**src/rtl/fetch_stage_if.sv**
```systemverilog
// Instruction-memory channel of the fetch stage: a valid/ready request path
// and an in-order, non-backpressured response path.
interface fetch_stage_if;
    logic        imem_req_valid;
    logic        imem_req_ready;
    logic [15:0] imem_req_addr;
    logic        imem_rsp_valid;
    logic [15:0] imem_rsp_data;

    modport master (
        output imem_req_valid,
        output imem_req_addr,
        input  imem_req_ready,
        input  imem_rsp_valid,
        input  imem_rsp_data
    );

    modport slave (
        input  imem_req_valid,
        input  imem_req_addr,
        output imem_req_ready,
        output imem_rsp_valid,
        output imem_rsp_data
    );
endinterface

```
**src/rtl/fetch_stage.sv**
```systemverilog
// Instruction-fetch front end: issues sequential fetches under a credit limit,
// queues returned words with their PC, drops words made stale by a redirect,
// and presents one instruction per cycle to the IF/ID register.
//
// state  | meaning
// -------+-------------------------------------------------------------
// RUN    | every returning word belongs to the current fetch stream
// DRAIN  | discard > 0: returning words predate a redirect and are dropped
module fetch_stage #(
    parameter logic [15:0] RESET_PC = 16'h0000,
    parameter logic [15:0] NOP_INSN = 16'h0000,
    parameter int          QDEPTH   = 2
) (
    input  logic                 clk,
    input  logic                 reset,
    input  logic                 stall,
    input  logic                 jump,
    input  logic [15:0]          new_pc,
    fetch_stage_if.master        imem,
    output logic [15:0]          pc_out,
    output logic [15:0]          pcp2_out,
    output logic [15:0]          ir_out,
    output logic                 fetch_valid
);

    localparam int PW = $clog2(QDEPTH);
    localparam int CW = $clog2(QDEPTH + 1);
    // Outstanding-request counters; a redirect storm can stack stale
    // requests beyond QDEPTH, so these are wider and saturate.
    localparam int NW = 8;

    typedef enum logic {
        S_RUN   = 1'b0,
        S_DRAIN = 1'b1
    } state_t;

    state_t         state_q, state_d;
    logic           drop_stale;

    logic [15:0]    fetch_pc_q, fetch_pc_d;
    logic [15:0]    rsp_pc_q, rsp_pc_d;
    logic [NW-1:0]  inflight_q, inflight_d;
    logic [NW-1:0]  discard_q, discard_d;

    logic [15:0]    q_pc_q [QDEPTH];
    logic [15:0]    q_pc_d [QDEPTH];
    logic [15:0]    q_ir_q [QDEPTH];
    logic [15:0]    q_ir_d [QDEPTH];
    logic [PW-1:0]  rd_ptr_q, rd_ptr_d;
    logic [PW-1:0]  wr_ptr_q, wr_ptr_d;
    logic [CW-1:0]  count_q, count_d;

    logic [15:0]    pc_out_q, pc_out_d;
    logic [15:0]    pcp2_out_q, pcp2_out_d;
    logic [15:0]    ir_out_q, ir_out_d;
    logic           fetch_valid_q, fetch_valid_d;

    logic           rsp_take;
    logic           rsp_push;
    logic           rsp_drop;
    logic           pop;
    logic [NW-1:0]  live;
    logic [NW-1:0]  occ;
    logic           req_valid;
    logic           req_fire;

    // FSM state register
    always_ff @(posedge clk) begin
        if (reset) begin
            state_q <= S_RUN;
        end else begin
            state_q <= state_d;
        end
    end

    // FSM next state: a redirect arms DRAIN when anything is still in flight
    always_comb begin
        state_d = state_q;
        if (jump) begin
            state_d = (inflight_d != '0) ? S_DRAIN : S_RUN;
        end else if (state_q == S_DRAIN && rsp_drop && discard_q == NW'(1)) begin
            state_d = S_RUN;
        end
    end

    // FSM outputs
    always_comb begin
        drop_stale = (state_q == S_DRAIN);
    end

    // Memory handshake and credit; the slot freed by this cycle's pop counts
    // as free so single-cycle memory sustains one fetch per cycle.
    always_comb begin
        rsp_take   = imem.imem_rsp_valid && (inflight_q != '0);
        rsp_drop   = rsp_take && drop_stale;
        rsp_push   = rsp_take && !drop_stale;
        pop        = !jump && !stall && (count_q != '0);
        live       = inflight_q - discard_q;
        occ        = NW'(count_q) - NW'(pop);
        req_valid  = !reset && ((live + occ) < NW'(QDEPTH)) && (inflight_q != '1);
        req_fire   = req_valid && imem.imem_req_ready;
        inflight_d = inflight_q + NW'(req_fire) - NW'(rsp_take);
    end

    assign imem.imem_req_valid = req_valid;
    assign imem.imem_req_addr  = fetch_pc_q;

    // Fetch address, response-PC tracker and stale-word count
    always_comb begin
        fetch_pc_d = fetch_pc_q;
        rsp_pc_d   = rsp_pc_q;
        discard_d  = discard_q;
        if (jump) begin
            fetch_pc_d = new_pc & 16'hFFFE;
            rsp_pc_d   = new_pc & 16'hFFFE;
            // Everything outstanding after this edge belongs to the old stream.
            discard_d  = inflight_d;
        end else begin
            if (req_fire) begin
                fetch_pc_d = fetch_pc_q + 16'd2;
            end
            if (rsp_push) begin
                rsp_pc_d = rsp_pc_q + 16'd2;
            end
            if (rsp_drop) begin
                discard_d = discard_q - NW'(1);
            end
        end
    end

    // Prefetch queue: push on live response, pop toward IF/ID, flush on jump
    always_comb begin
        q_pc_d   = q_pc_q;
        q_ir_d   = q_ir_q;
        rd_ptr_d = rd_ptr_q;
        wr_ptr_d = wr_ptr_q;
        count_d  = count_q;
        if (jump) begin
            rd_ptr_d = '0;
            wr_ptr_d = '0;
            count_d  = '0;
        end else begin
            if (rsp_push) begin
                q_pc_d[wr_ptr_q] = rsp_pc_q;
                q_ir_d[wr_ptr_q] = imem.imem_rsp_data;
                wr_ptr_d         = wr_ptr_q + 1'b1;
            end
            if (pop) begin
                rd_ptr_d = rd_ptr_q + 1'b1;
            end
            count_d = count_q + CW'(rsp_push) - CW'(pop);
        end
    end

    // IF/ID-facing output register: squash, hold, pop or bubble
    always_comb begin
        pc_out_d      = pc_out_q;
        pcp2_out_d    = pcp2_out_q;
        ir_out_d      = ir_out_q;
        fetch_valid_d = fetch_valid_q;
        if (jump) begin
            ir_out_d      = NOP_INSN;
            fetch_valid_d = 1'b0;
        end else if (stall) begin
            fetch_valid_d = fetch_valid_q;
        end else if (pop) begin
            pc_out_d      = q_pc_q[rd_ptr_q];
            pcp2_out_d    = q_pc_q[rd_ptr_q] + 16'd2;
            ir_out_d      = q_ir_q[rd_ptr_q];
            fetch_valid_d = 1'b1;
        end else begin
            ir_out_d      = NOP_INSN;
            fetch_valid_d = 1'b0;
        end
    end

    // Datapath registers; reset also forgets responses still in flight
    always_ff @(posedge clk) begin
        if (reset) begin
            fetch_pc_q    <= RESET_PC;
            rsp_pc_q      <= RESET_PC;
            inflight_q    <= '0;
            discard_q     <= '0;
            rd_ptr_q      <= '0;
            wr_ptr_q      <= '0;
            count_q       <= '0;
            for (int i = 0; i < QDEPTH; i++) begin
                q_pc_q[i] <= '0;
                q_ir_q[i] <= '0;
            end
            pc_out_q      <= '0;
            pcp2_out_q    <= '0;
            ir_out_q      <= NOP_INSN;
            fetch_valid_q <= 1'b0;
        end else begin
            fetch_pc_q    <= fetch_pc_d;
            rsp_pc_q      <= rsp_pc_d;
            inflight_q    <= inflight_d;
            discard_q     <= discard_d;
            rd_ptr_q      <= rd_ptr_d;
            wr_ptr_q      <= wr_ptr_d;
            count_q       <= count_d;
            q_pc_q        <= q_pc_d;
            q_ir_q        <= q_ir_d;
            pc_out_q      <= pc_out_d;
            pcp2_out_q    <= pcp2_out_d;
            ir_out_q      <= ir_out_d;
            fetch_valid_q <= fetch_valid_d;
        end
    end

    assign pc_out      = pc_out_q;
    assign pcp2_out    = pcp2_out_q;
    assign ir_out      = ir_out_q;
    assign fetch_valid = fetch_valid_q;

endmodule

```
**src/flat_wrapper.sv**
```systemverilog
// flat-port wrapper written by rule: the top's interface ports become plain ports
module fetch_stage_flat 
#(
    parameter logic [15:0] RESET_PC = 16'h0000,
    parameter logic [15:0] NOP_INSN = 16'h0000,
    parameter int          QDEPTH   = 2
)
  (clk, reset, stall, jump, new_pc, pc_out, pcp2_out, ir_out, fetch_valid, imem_imem_req_valid, imem_imem_req_addr, imem_imem_req_ready, imem_imem_rsp_valid, imem_imem_rsp_data);
  fetch_stage_if imem_i ();
  input  logic clk;
  input  logic reset;
  input  logic stall;
  input  logic jump;
  input  logic [15:0] new_pc;
  output logic [15:0] pc_out;
  output logic [15:0] pcp2_out;
  output logic [15:0] ir_out;
  output logic fetch_valid;
  output wire logic [$bits(imem_i.imem_req_valid)-1:0] imem_imem_req_valid;
  output wire logic [$bits(imem_i.imem_req_addr)-1:0] imem_imem_req_addr;
  input wire logic [$bits(imem_i.imem_req_ready)-1:0] imem_imem_req_ready;
  input wire logic [$bits(imem_i.imem_rsp_valid)-1:0] imem_imem_rsp_valid;
  input wire logic [$bits(imem_i.imem_rsp_data)-1:0] imem_imem_rsp_data;
  assign imem_imem_req_valid = imem_i.imem_req_valid;
  assign imem_imem_req_addr = imem_i.imem_req_addr;
  assign imem_i.imem_req_ready = imem_imem_req_ready;
  assign imem_i.imem_rsp_valid = imem_imem_rsp_valid;
  assign imem_i.imem_rsp_data = imem_imem_rsp_data;
  fetch_stage #(.RESET_PC(RESET_PC), .NOP_INSN(NOP_INSN), .QDEPTH(QDEPTH)) u_core (.clk(clk), .reset(reset), .stall(stall), .jump(jump), .new_pc(new_pc), .imem(imem_i), .pc_out(pc_out), .pcp2_out(pcp2_out), .ir_out(ir_out), .fetch_valid(fetch_valid));
endmodule
```
**config.mk**
```make
export PLATFORM = ihp-sg13g2
export DESIGN_NAME = fetch_stage_flat
export DESIGN_NICKNAME = d
export VERILOG_FILES = /design/src/rtl/fetch_stage_if.sv /design/src/rtl/fetch_stage.sv /design/src/flat_wrapper.sv
export SDC_FILE = /design/constraint.sdc
export NUM_CORES = 1
export LEC_CHECK = 0
export BUFFER_PORTS_ARGS = -buffer_cell sg13g2_buf_2
export CORE_MARGIN = 22
export CORE_UTILIZATION = 59
export DETAILED_ROUTE_END_ITERATION = 12
export PLACE_DENSITY = 0.82
export SETUP_SLACK_MARGIN = 0.3
export SLEW_MARGIN = 0
export SYNTH_ARGS = -nofsm -noshare
export SYNTH_HDL_FRONTEND = slang
export SYNTH_SLANG_ARGS = --single-unit
export TNS_END_PERCENT = 20
```
**constraint.sdc**
```tcl
create_clock -name clk -period 2.7 [get_ports clk]
set_clock_uncertainty 0.1 [all_clocks]
set_input_delay 0.27 -clock clk [delete_from_list [all_inputs] [get_ports clk]]
set_output_delay 0.27 -clock clk [all_outputs]
set_load 0.05 [all_outputs]
```
; ---- Word level (Yosys, flattened, before mapping)
; Index checks and enable logic that the tools add are counted.
[word_totals]
register_bits = 166
latch_bits = 0
mem_bits_rw = 0
mem_bits_ro = 0
elab_cells = 87
n_memories = 0
[op_classes]
addsub = 13
mul = 0
div = 0
n_lt_le_gt_ge = 4
n_eq_ne = 2
shift = 0
mux = 21
bitwise_logic = 4
n_reduce_logical = 25
[op_table]
columns = operator, count
row1 = $mux 16, 12
row2 = $bwmux 32, 2
row3 = $add 16x2->16 const B, 3
row4 = $demux 16 s1, 1
row5 = $mux 8, 2
row6 = $reduce_bool 8->1, 2
row7 = $logic_and 1x1->1, 11
row8 = $reduce_bool 2->1, 5
row9 = $add 8x1->8, 1
row10 = $add 8x8->8, 1
row11 = $eq 8x1->1 const B, 1
row12 = $lt 8x2->1 const B, 1
row13 = $ne 8x8->1 const B, 1
row14 = $sub 8x1->8, 1
row15 = $sub 8x1->8 const B, 1
row16 = $sub 8x8->8, 1
row17 = $ge 2x2->1 const B, 2
row18 = $logic_not 1->1, 4
row19 = $mux 1, 4
row20 = $not 1->2, 2
row21 = $reduce_and 3->1, 1
row22 = $sub 2x1->3, 1
row23 = $add 1x1->1 const B, 2
row24 = $add 2x1->2, 1
row25 = other kinds (5), 6

; ---- Logic depth before layout (Yosys ltp)
; Gate-level depths: netlist of the first run.
[depth]
word_depth = 14
mapped_depth = 17
depth_no_buf = 12

; ---- Worst setup path before layout of the first run
; Ideal clock, no wire load.
[synth_path]
path_type = input-to-reg
startpoint = input stall
endpoint = register u_core.state_q (netlist: u_core.drop_stale)
setup_ns = 0.136
t_arrival_ns = 2.249
slack_ns = 0.215
cell_stages = 15
n_path_buf = 3
cell_sequence = buf_8 o21ai_1 nor2b_1 a221oi_1 or4_1 buf_4 a221oi_1 xor2_1 mux2_2 nand4_1 buf_4 mux2_1 nand3_1 nor4_1 a221oi_1
[synth_via]
elab_chain_cells = 14
[synth_lines]
columns = element, line_no
row1 = start: declaration, flat_wrapper.sv:12  ; input logic stall;
row2 = $logic_not 1->1, fetch_stage.sv:97  ; pop = !jump && !stall && (count_q != '0);
row3 = $logic_and 1x1->1 (2 in series), fetch_stage.sv:97
row4 = $sub 2x1->3, fetch_stage.sv:99  ; occ = NW'(count_q) - NW'(pop);
row5 = $add 8x8->8, fetch_stage.sv:100  ; req_valid = !reset && ((live + occ) < NW'(QDEPTH)) && (inflight_q != '1);
row6 = $lt 8x2->1, fetch_stage.sv:100
row7 = $logic_and 1x1->1 (2 in series), fetch_stage.sv:100
row8 = $logic_and 1x1->1, fetch_stage.sv:101  ; req_fire = req_valid && imem.imem_req_ready;
row9 = $add 8x1->8, fetch_stage.sv:102  ; inflight_d = inflight_q + NW'(req_fire) - NW'(rsp_take);
row10 = $sub 8x1->8, fetch_stage.sv:102
row11 = $reduce_bool 8->1, fetch_stage.sv:80  ; state_d = (inflight_d != '0) ? S_DRAIN : S_RUN;
row12 = $mux 1, fetch_stage.sv:80
row13 = $mux 1, fetch_stage.sv:79  ; if (jump) begin
row14 = end signal: assignment, fetch_stage.sv:72  ; state_q <= state_d;
row15 = end: declaration, fetch_stage.sv:37  ; state_t state_q, state_d;
; No other way between the ends.
; A chain may end at the register's enable or synchronous reset.

; ---- Final worst setup path of the first run
[layout_path]
startpoint = register u_core.count_q[0]
endpoint = register u_core.state_q (netlist: u_core.drop_stale)
[layout_via]
elab_chain_cells = 13
[layout_lines]
columns = element, line_no
row1 = start: declaration, fetch_stage.sv:51  ; logic [CW-1:0] count_q, count_d;
row2 = start signal: assignment, fetch_stage.sv:202  ; count_q <= count_d;
row3 = $reduce_bool 2->1, fetch_stage.sv:97
row4 = $logic_and 1x1->1, fetch_stage.sv:97
row5 = $sub 2x1->3 (*), fetch_stage.sv:99
row6 = $add 8x8->8 (*), fetch_stage.sv:100
row7 = $lt 8x2->1 (*), fetch_stage.sv:100
row8 = $logic_and 1x1->1 (*) (2 in series), fetch_stage.sv:100
row9 = $logic_and 1x1->1 (*), fetch_stage.sv:101
row10 = $add 8x1->8 (*), fetch_stage.sv:102
row11 = $sub 8x1->8 (*), fetch_stage.sv:102
row12 = $reduce_bool 8->1 (*), fetch_stage.sv:80
row13 = $mux 1 (*), fetch_stage.sv:80
row14 = $mux 1 (*), fetch_stage.sv:79
; Mark *: on every way between the ends. The rest lies on a longest branch, timed or not.

==> results of run 1 <==
==> where the power goes <==
part	internal [mW]	switching, mW	total [mW]
clock network	1.75	0.778	2.53
logic	0.653	0.875	1.53
registers	3.45	0.114	3.56
==> timing repair <==
action / CTS / global route
setup endpoints to repair: 23 / 88
hold buffers: 16 / 0
hold endpoints to repair: 31 / 0
pin swaps: 10 / 13
setup buffers: 20 / 11
resized for setup: 7 / 17
==> worst max path at each step <==
stage | start | end | slack, ns
6_report | u_core.count_q[0]$_SDFF_PP0_ | u_core.drop_stale$_SDFFE_PP0P_ | 0.21
3_3_place_gp | stall | u_core.drop_stale$_SDFFE_PP0P_ | 0.08
2_1_floorplan | jump | u_core.drop_stale$_SDFFE_PP0P_ | 0.24
4_1_cts | u_core.count_q[0]$_SDFF_PP0_ | u_core.imem.imem_req_addr[8]$_SDFFE_PP0P_ | 0.28
5_1_grt | u_core.count_q[0]$_SDFF_PP0_ | u_core.drop_stale$_SDFFE_PP0P_ | 0.09
3_5_place_dp | stall | u_core.imem.imem_req_addr[8]$_SDFFE_PP0P_ | 0.03
==> flip-flops by register name (all words and copies together), names as in the netlist <==
signal,count
u_core.rsp_pc_q,15
u_core.q_pc_q,30
u_core.q_ir_q,32
u_core.discard_q,8
u_core.count_q,2
u_core.fetch_valid,1
u_core.drop_stale,1
u_core.imem.imem_req_addr,15
u_core.rd_ptr_q,1
u_core.wr_ptr_q,1
u_core.pcp2_out,15
u_core.inflight_q,8
u_core.ir_out,16
u_core.pc_out,15
==> layout by cell type (no fill, tap or decap), types with 9 or more instances in the layout <==
cell           count
nor3_1            36
xor2_1            19
nand4_1            9
nand2b_1          17
o21ai_1           39
a22oi_1           21
nand2_1          170
buf_1            112
nor2b_1           15
or2_1             15
and4_1             9
mux2_1            40
xnor2_1           38
buf_16            16
inv_1             17
and2_1            13
tiehi            160
buf_8             37
nor2_1           100
a21oi_1          127
nand3_1           32
dlygate4sd3_1     16
buf_2            109
dfrbpq_1         158
==> metal layers <==
layer   part of all wire  track usage  up-vias
Metal4             0.034      0.00150        3
Metal2              0.53        0.252     3604
Metal5            0.0011            0        -
Metal3              0.43        0.151      223
Metal1                 -            -     4170
==> through the flow <==
stage	power (mW)	setup WS, ns	hold slack (ns)
6_report	7.62	0.210	0.0445
3_3_place_gp	4.94	0.0754	0.184
2_1_floorplan	4.68	0.241	0.177
4_1_cts	7.57	0.275	0.0349
5_1_grt	7.91	0.0950	0.0202
3_5_place_dp	4.97	0.0278	0.187
==> cell families (layout without fill, tap and decap cells) <==
group / count (synthesis) / count (layout) / share of synthesized area
other cells: 2 / 163 / 0.000902
compound gates: 200 / 200 / 0.118
xor+xnor: 57 / 57 / 0.0514
mux: 42 / 42 / 0.0475
buf+inv: 108 / 310 / 0.0521
simple gates: 460 / 460 / 0.243
flops: 160 / 160 / 0.487
==> worst register-to-register path, delay by kind of cell (launching register included) <==
family	cells	stage delay, ns
xor gates and xnor gates	2	0.30
AOI/OAI and AO/OA	2	0.30
DFF	1	0.20
buffers and inverters	2	0.20
muxes	3	0.53
and+or+nand+nor	5	0.73
==> cell type report <==
cell class | count | share of cell area
repair buffers | 244 | 0.108
clock buffers | 49 | 0.0741
multi-input cells | 759 | 0.368
flip-flops and latches | 160 | 0.386
tie cells | 163 | 0.0583
inverters | 17 | 0.00456
==> results.cfg, run 1 <==
[synthesis]
syn_inst = 1029
syn_avg_cell_area_um2 = 15.6
yosysWarnings = 1
synth.most_common_cell = nand2_1
seq_area_frac_synth = 0.487
synth_area_um2 = 16100
ys_ff_latch = 160
yosys.area.top_type_share = 0.487
ys_types = 35
synth_area_leaders = dfrbpq_1 (49%), nand2_1 (7.8%), a21oi_1 (7.3%)
synthFlopType = dfrbpq_1
synth_commonest_cells = nand2_1 (172), dfrbpq_1 (160), a21oi_1 (129)
synth_top_area_cell = dfrbpq_1

[detailed_routing]
wl_metal4_um = 1130
drc_errors = 0
dr.first_iter.drc_count = 404
wl_um = 32800
wire_per_inst_um = 23.5
vias = 8000
antenna_left = 0
wl_metal2_um = 17400
viasPerCell = 5.75
wl_metal3_um = 14200
first_pass_iters = 4

[global_routing]
grt_util_all_layers = 0.0984
grt_start_max_net_pins = 17
antenna_found_initial = 0
gr-total-overflow = 0
grt_pass1_vias = 8017
grt_pass1_wl_um = 51600

[clock_network]
cts.clk_slew.worst_paths_ns = 0.03
clock_sinks = 160
cts_buffer_depth = 3
htreeDepth = 5
cts-buffers-inserted = 49
root_buffer = buf_8
clock_latency_ns = 0.37
tritoncts = built

[worst_setup_path]
reg2reg_depth = 14
worst-path-buf-inv = 2
crit_path_start_kind = register
reg2reg_from = u_core.count_q[0]$_SDFF_PP0_
endpoint_kind = register
timing.rr.end = u_core.drop_stale$_SDFFE_PP0P_
r2r_setup_slack_ns = 0.21
critical-path-top-delay-family = simple AND/OR/NAND/NOR gates
critical_path_required_ns = 2.84
arrival_ns = 2.63
path_max_fanout = 8
max_stage_delay_ns = 0.27
cpMaxStageDelayCell = or4_1
cp_cell_sequence = or3_1 > mux2_1 > nor3_2 > or4_1 > a221oi_1 > xor2_1 > mux2_2 > nand4_1 > buf_4 > buf_1 > mux2_1 > xnor2_1 > nor4_2 > a221oi_1
path_depth = 14
path_class = reg2reg

[hold_path]
hold-path-cell-count = 3
min_from = new_pc[5]
holdPathEnd = u_core.rsp_pc_q[5]$_SDFFE_PP0P_
hp-class = in2reg

[sta]
setup_tns_ns = 0
post-route-min-period_ns = 2.49
post-route-period-util = 0.922
setup_viol = 0
rsz0062_at_grt = yes
worst_slew_pin_slew_ns = 0.453
slew_viol_final = 0
fmax_mhz = 402
hold_viol = 0
drv_fanout = 1
max_slew_margin = 0.819

[die]
dieArea_um2 = 43700
core_area_um2 = 26800
die_y_um = 209
initial_core_util = 0.601
rows = 43
n_tap_cell = 0
io_pins = 104
fp.dieW_um = 209

[run]
cap_violations = 0

[pwr]
ir_drop_mv = 11.0
leakage_nw = 537
p_per_area_nw_per_um2 = 376

[cells_and_area]
fin_nets = 1432
final_cell_count_no_fill = 1392
multi_input_area_um2 = 7470
antenna_cells = 0
fin_area_um2 = 20300
area_growth_pct = 26.1
utilization = 0.758
drive_gt1_frac = 0.133
seq_area_um2 = 7840
fillCellCount = 1139

[status]
status = finished, violations left
violations = fanout limit

[placement]
place_congestion = 0.539
postPlaceCellArea_um2 = 18200
placedCellCount = 1296
port_buffers = 99
dp_hpwl_um = 23800
Power figures use the tool's default switching activity.
==> inputs of run 2 (changes only) <==
Settings changed: CORE_UTILIZATION 59 to 50, PLACE_DENSITY 0.82 to 0.71.
==> results.cfg, run 2 (synthesis gave the netlist of run 1 again) <==
[detailed_routing]
vias = 7751
dr.first_iter.drc_count = 356
viasPerCell = 5.57
antenna_left = 0
wl_um = 31900
wire_per_inst_um = 22.9
drc_errors = 0
first_pass_iters = 5

[global_routing]
gr-total-overflow = 0
grt_pass1_vias = 7963
grt_pass1_wl_um = 50800
grt_start_max_net_pins = 17
antenna_found_initial = 0
grt_util_all_layers = 0.0848

[worst_setup_path]
endpoint_kind = register
critical_path_required_ns = 2.82
path_class = reg2reg
arrival_ns = 2.62
max_stage_delay_ns = 0.20
worst-path-buf-inv = 4
critical-path-top-delay-family = simple AND/OR/NAND/NOR gates
cp_common_cell = nand4_1
cp_cell_sequence = or3_1 > nand2_1 > a221oi_1 > buf_1 > nor4_2 > buf_2 > nand4_1 > nand4_1 > and4_1 > nand4_1 > buf_8 > buf_8 > mux2_2 > nand3_1 > nor4_2 > a221oi_1
crit_path_start_kind = register
path_max_fanout = 6
reg2reg_from = u_core.count_q[0]$_SDFF_PP0_
startpoint = u_core.count_q[0]$_SDFF_PP0_
cpMaxStageDelayCell = dfrbpq_2

[status]
violations = fanout limit
status = finished, violations left

[cells_and_area]
drive_gt1_frac = 0.137
area_growth_pct = 26.1
multi_input_area_um2 = 7480
final_cell_mix = nand2_1 (171), tiehi (160), dfrbpq_1 (156)
final_common_cell = nand2_1
seq_area_um2 = 7850
antenna_cells = 0
regMostFlops = u_core.q_ir_q
fin_nets = 1431
fillCellCount = 1630
largest_reg_flops = 32

[sta]
fmax_mhz = 400
worst_slew_pin_slew_ns = 0.469
max_slew_margin = 0.813
setup_viol = 0
slew_viol_final = 0
post-route-min-period_ns = 2.50
whs_ns = 0.0387
hold_viol = 0
setup_tns_ns = 0
rsz0062_at_grt = yes
post-route-period-util = 0.926
drv_fanout = 1

[die]
rows = 47
io_pins = 104
die_y_um = 223
dieArea_um2 = 49900
n_tap_cell = 0
fp.dieW_um = 223
initial_core_util = 0.506
core_area_um2 = 31800

[clock_network]
clock_latency_ns = 0.37
tritoncts = built
clock_sinks = 160
root_buffer = buf_8
cts.clk_slew.worst_paths_ns = 0.03
htreeDepth = 5
cts_buffer_depth = 3
cts-buffers-inserted = 49

[pwr]
leakage_nw = 832
p_int_mw = 5.88
ir_drop_mv = 5.44
seqPwrFrac = 0.468
p_per_area_nw_per_um2 = 376
power_frac_comb = 0.201
power.switching_mw = 1.75
power.share.clock = 0.331
swShare = 0.229

[placement]
dp_hpwl_um = 24400
port_buffers = 99
place_congestion = 0.540

[run]
cap_violations = 0

[hold_path]
min_from = new_pc[13]
hp-class = in2reg
run 2: cell count changes in the layout (fill, tap and decap cells not counted), sizes merged:
cell and delta:
buf -1
run 2: power groups by stage:
stage / sequential [mW] / clock (mW) / combinational [mW]
floorplan: 3.57 / 0 / 1.11
global placement: 3.58 / 0 / 1.36
detailed placement: 3.59 / 0 / 1.38
CTS: 3.56 / 2.56 / 1.47
global route: 3.58 / 2.67 / 1.70
finish: 3.57 / 2.53 / 1.53
run 2: final timing paths:
check,endpoint,slack [ns],cells past startpoint
worst max-delay path,u_core.drop_stale$_SDFFE_PP0P_,0.20,16
worst min-delay path,u_core.imem.imem_req_addr[13]$_SDFFE_PP0P_,0.04,3
worst max register to register,u_core.drop_stale$_SDFFE_PP0P_,0.20,16
worst min register to register,u_core.q_ir_q[10]$_SDFFE_PP0P_,0.19,2
run 2: repair_timing:
action                                 4_1_cts  5_1_grt
endpoints found under the hold margin       32        0
gates cloned                                 0        0
resized for setup                           14       14
setup endpoints to repair                   23       74
pin swaps                                   12       17
setup buffers                               16       16
hold buffers                                16        0
run 2: area by class of cell:
cell class	count	share of cell area
Timing Repair Buffer	243	0.108
Tie cell	163	0.0583
Multi-Input combinational cell	759	0.368
Clock buffer	49	0.0741
Inverter	17	0.00465
Sequential cell	160	0.387
run 2: layer usage:
| metal | wire, um | global-route usage |
|---|---|---|
| Metal5 | 0 | 0 |
| Metal4 | 870 | 0.00157 |
| Metal3 | 14500 | 0.139 |
| Metal2 | 16500 | 0.206 |
run 2: through the flow:
step	utilization	cell area [um2]	instances	setup slack, ns	total power, mW
floorplan	-	17300	1190	0.241	4.68
global placement	0.571	18200	1294	0.0702	4.95
detailed placement	0.571	18200	1294	-0.00596	4.97
CTS	0.632	20100	1375	0.252	7.59
global route	0.638	20300	1391	0.0498	7.95
finish	0.638	20300	1391	0.200	7.63
run 2: worst register-to-register path, delay by kind of cell (launching register included):
family / cells / stage delay (ns)
buffers and inverters: 4 / 0.45
DFF: 1 / 0.20
AOI/OAI and AO/OA: 2 / 0.20
and+or+nand+nor: 9 / 1.25
muxes: 1 / 0.15
==> inputs of run 3 (changes only) <==
Settings changed: CORE_MARGIN 22 to 24.
==> results.cfg, run 3 (synthesis gave the netlist of run 1 again) <==
[cells_and_area]
area_growth_pct = 26.8
final_common_cell = nand2_1
final_cell_mix = nand2_1 (168), tiehi (160), dfrbpq_1 (157)
largest_reg_flops = 32
drive_gt1_frac = 0.135
regMostFlops = u_core.q_ir_q
fin_nets = 1437
antenna_cells = 0

[sta]
post-route-period-util = 0.972
fmax_mhz = 381
whs_ns = 0.0458
slew_viol_final = 0
hold_viol = 0
max_slew_margin = 0.746
rsz0062_at_grt = yes
setup_tns_ns = 0
worst_slew_pin_slew_ns = 0.637
drv_fanout = 1
setup_viol = 0
post-route-min-period_ns = 2.62

[die]
initial_core_util = 0.517
core_area_um2 = 31100
n_tap_cell = 0
die_y_um = 227
dieArea_um2 = 51700
rows = 46
fp.dieW_um = 227
io_pins = 104

[global_routing]
grt_pass1_vias = 8105
gr-total-overflow = 0
grt_start_max_net_pins = 17
grt_pass1_wl_um = 51400
grt_util_all_layers = 0.0841
antenna_found_initial = 0

[clock_network]
clock_sinks = 160
cts-buffers-inserted = 49
clock_latency_ns = 0.37
htreeDepth = 5
root_buffer = buf_8
cts.clk_slew.worst_paths_ns = 0.03
tritoncts = built
cts_buffer_depth = 3

[pwr]
power.share.clock = 0.333
seqPwrFrac = 0.467
p_per_area_nw_per_um2 = 375
leakage_nw = 783
ir_drop_mv = 6.62
power.switching_mw = 1.78
p_int_mw = 5.86
swShare = 0.233
power_frac_comb = 0.201

[detailed_routing]
antenna_left = 0
viasPerCell = 5.56
dr.first_iter.drc_count = 366
wl_um = 32900
vias = 7773
wire_per_inst_um = 23.5
first_pass_iters = 5
drc_errors = 0

[worst_setup_path]
critical_path_required_ns = 2.84
cpMaxStageDelayCell = or4_1
crit_path_start_kind = register
cp_common_cell = buf_1
cp_cell_sequence = xnor2_1 > buf_1 > buf_1 > mux2_1 > nor3_2 > or4_1 > a221oi_1 > xor2_1 > mux2_2 > nand4_1 > buf_8 > nor3_2 > buf_8 > buf_1 > nand3_1 > xor2_1 > a21oi_1
path_max_fanout = 8
max_stage_delay_ns = 0.26
r2r_setup_slack_ns = 0.08
path_class = reg2reg
arrival_ns = 2.77
timing.rr.end = u_core.imem.imem_req_addr[5]$_SDFFE_PP0P_
endpoint_kind = register
reg2reg_depth = 17
reg2reg_from = u_core.discard_q[1]$_SDFFE_PP0P_

[placement]
port_buffers = 99
dp_hpwl_um = 24900
place_congestion = 0.526

[status]
status = finished, violations left
violations = fanout limit

[hold_path]
holdPathEnd = u_core.rsp_pc_q[9]$_SDFFE_PP0P_
hp-class = in2reg
hold-path-cell-count = 3
min_from = new_pc[9]

[run]
cap_violations = 0
-- run 3: changes by cell type in the layout (fill, tap and decap cells not counted), sizes merged --
| cell | before | now |
|---|---|---|
| buf | 276 | 282 |
-- run 3: power groups by stage --
stage | Combinational [mW] | Clock (mW) | Sequential, mW
5_1_grt | 1.69 | 2.69 | 3.58
4_1_cts | 1.47 | 2.57 | 3.57
6_report | 1.53 | 2.54 | 3.57
3_3_place_gp | 1.37 | 0 | 3.58
3_5_place_dp | 1.39 | 0 | 3.59
2_1_floorplan | 1.11 | 0 | 3.57
-- run 3: area by class of cell --
cell class,count,area (um2)
Fill cell,1589,10700
Sequential cell,160,7840
Multi-Input combinational cell,759,7480
Timing Repair Buffer,249,2300
Clock buffer,49,1500
Tie cell,163,1180
Inverter,17,94.3
-- run 3: per-layer routing --
| layer | track usage | routed length (um) | share of wire |
|---|---|---|---|
| Metal2 | 0.201 | 16800 | 0.51 |
| Metal3 | 0.141 | 15100 | 0.46 |
| Metal4 | 0.000680 | 923 | 0.028 |
| Metal5 | 0 | 4 | 0.00012 |
-- run 3: timing repair --
item,4_1_cts,5_1_grt
pin swaps,13,20
endpoints found under the hold margin,32,0
setup buffers,16,14
hold buffers,16,0
setup endpoints to repair,47,94
resized for setup,11,24
-- run 3: worst max path at each step --
stage                                                      to                        startpoint  slack, ns  cells after the start
floorplan                      u_core.drop_stale$_SDFFE_PP0P_                              jump       0.24                     15
global placement               u_core.drop_stale$_SDFFE_PP0P_                             stall       0.11                     15
detailed placement             u_core.drop_stale$_SDFFE_PP0P_                             stall       0.03                     15
CTS                            u_core.drop_stale$_SDFFE_PP0P_      u_core.count_q[0]$_SDFF_PP0_       0.23                     14
global route        u_core.imem.imem_req_addr[5]$_SDFFE_PP0P_      u_core.count_q[0]$_SDFF_PP0_      -0.03                     17
finish              u_core.imem.imem_req_addr[5]$_SDFFE_PP0P_  u_core.discard_q[1]$_SDFFE_PP0P_       0.08                     17
-- run 3: through the flow --
stage               total power [mW]  worst slack [ns]   util  cell area (um2)  cells
floorplan                       4.68             0.241      -            17300   1190
global placement                4.95             0.107  0.585            18200   1302
detailed placement              4.98            0.0291  0.585            18200   1302
CTS                             7.60             0.231  0.647            20100   1383
global route                    7.96           -0.0262  0.655            20400   1397
finish                          7.64            0.0750  0.655            20400   1397
-- run 3: critical path: cells and delay by family (launching register included) --
family	cells	cell delay, ns
AOI/OAI and AO/OA	2	0.26
muxes	2	0.25
xor gates and xnor gates	3	0.43
DFF	1	0.19
buffers and inverters	5	0.57
and+or+nand+nor	5	0.70
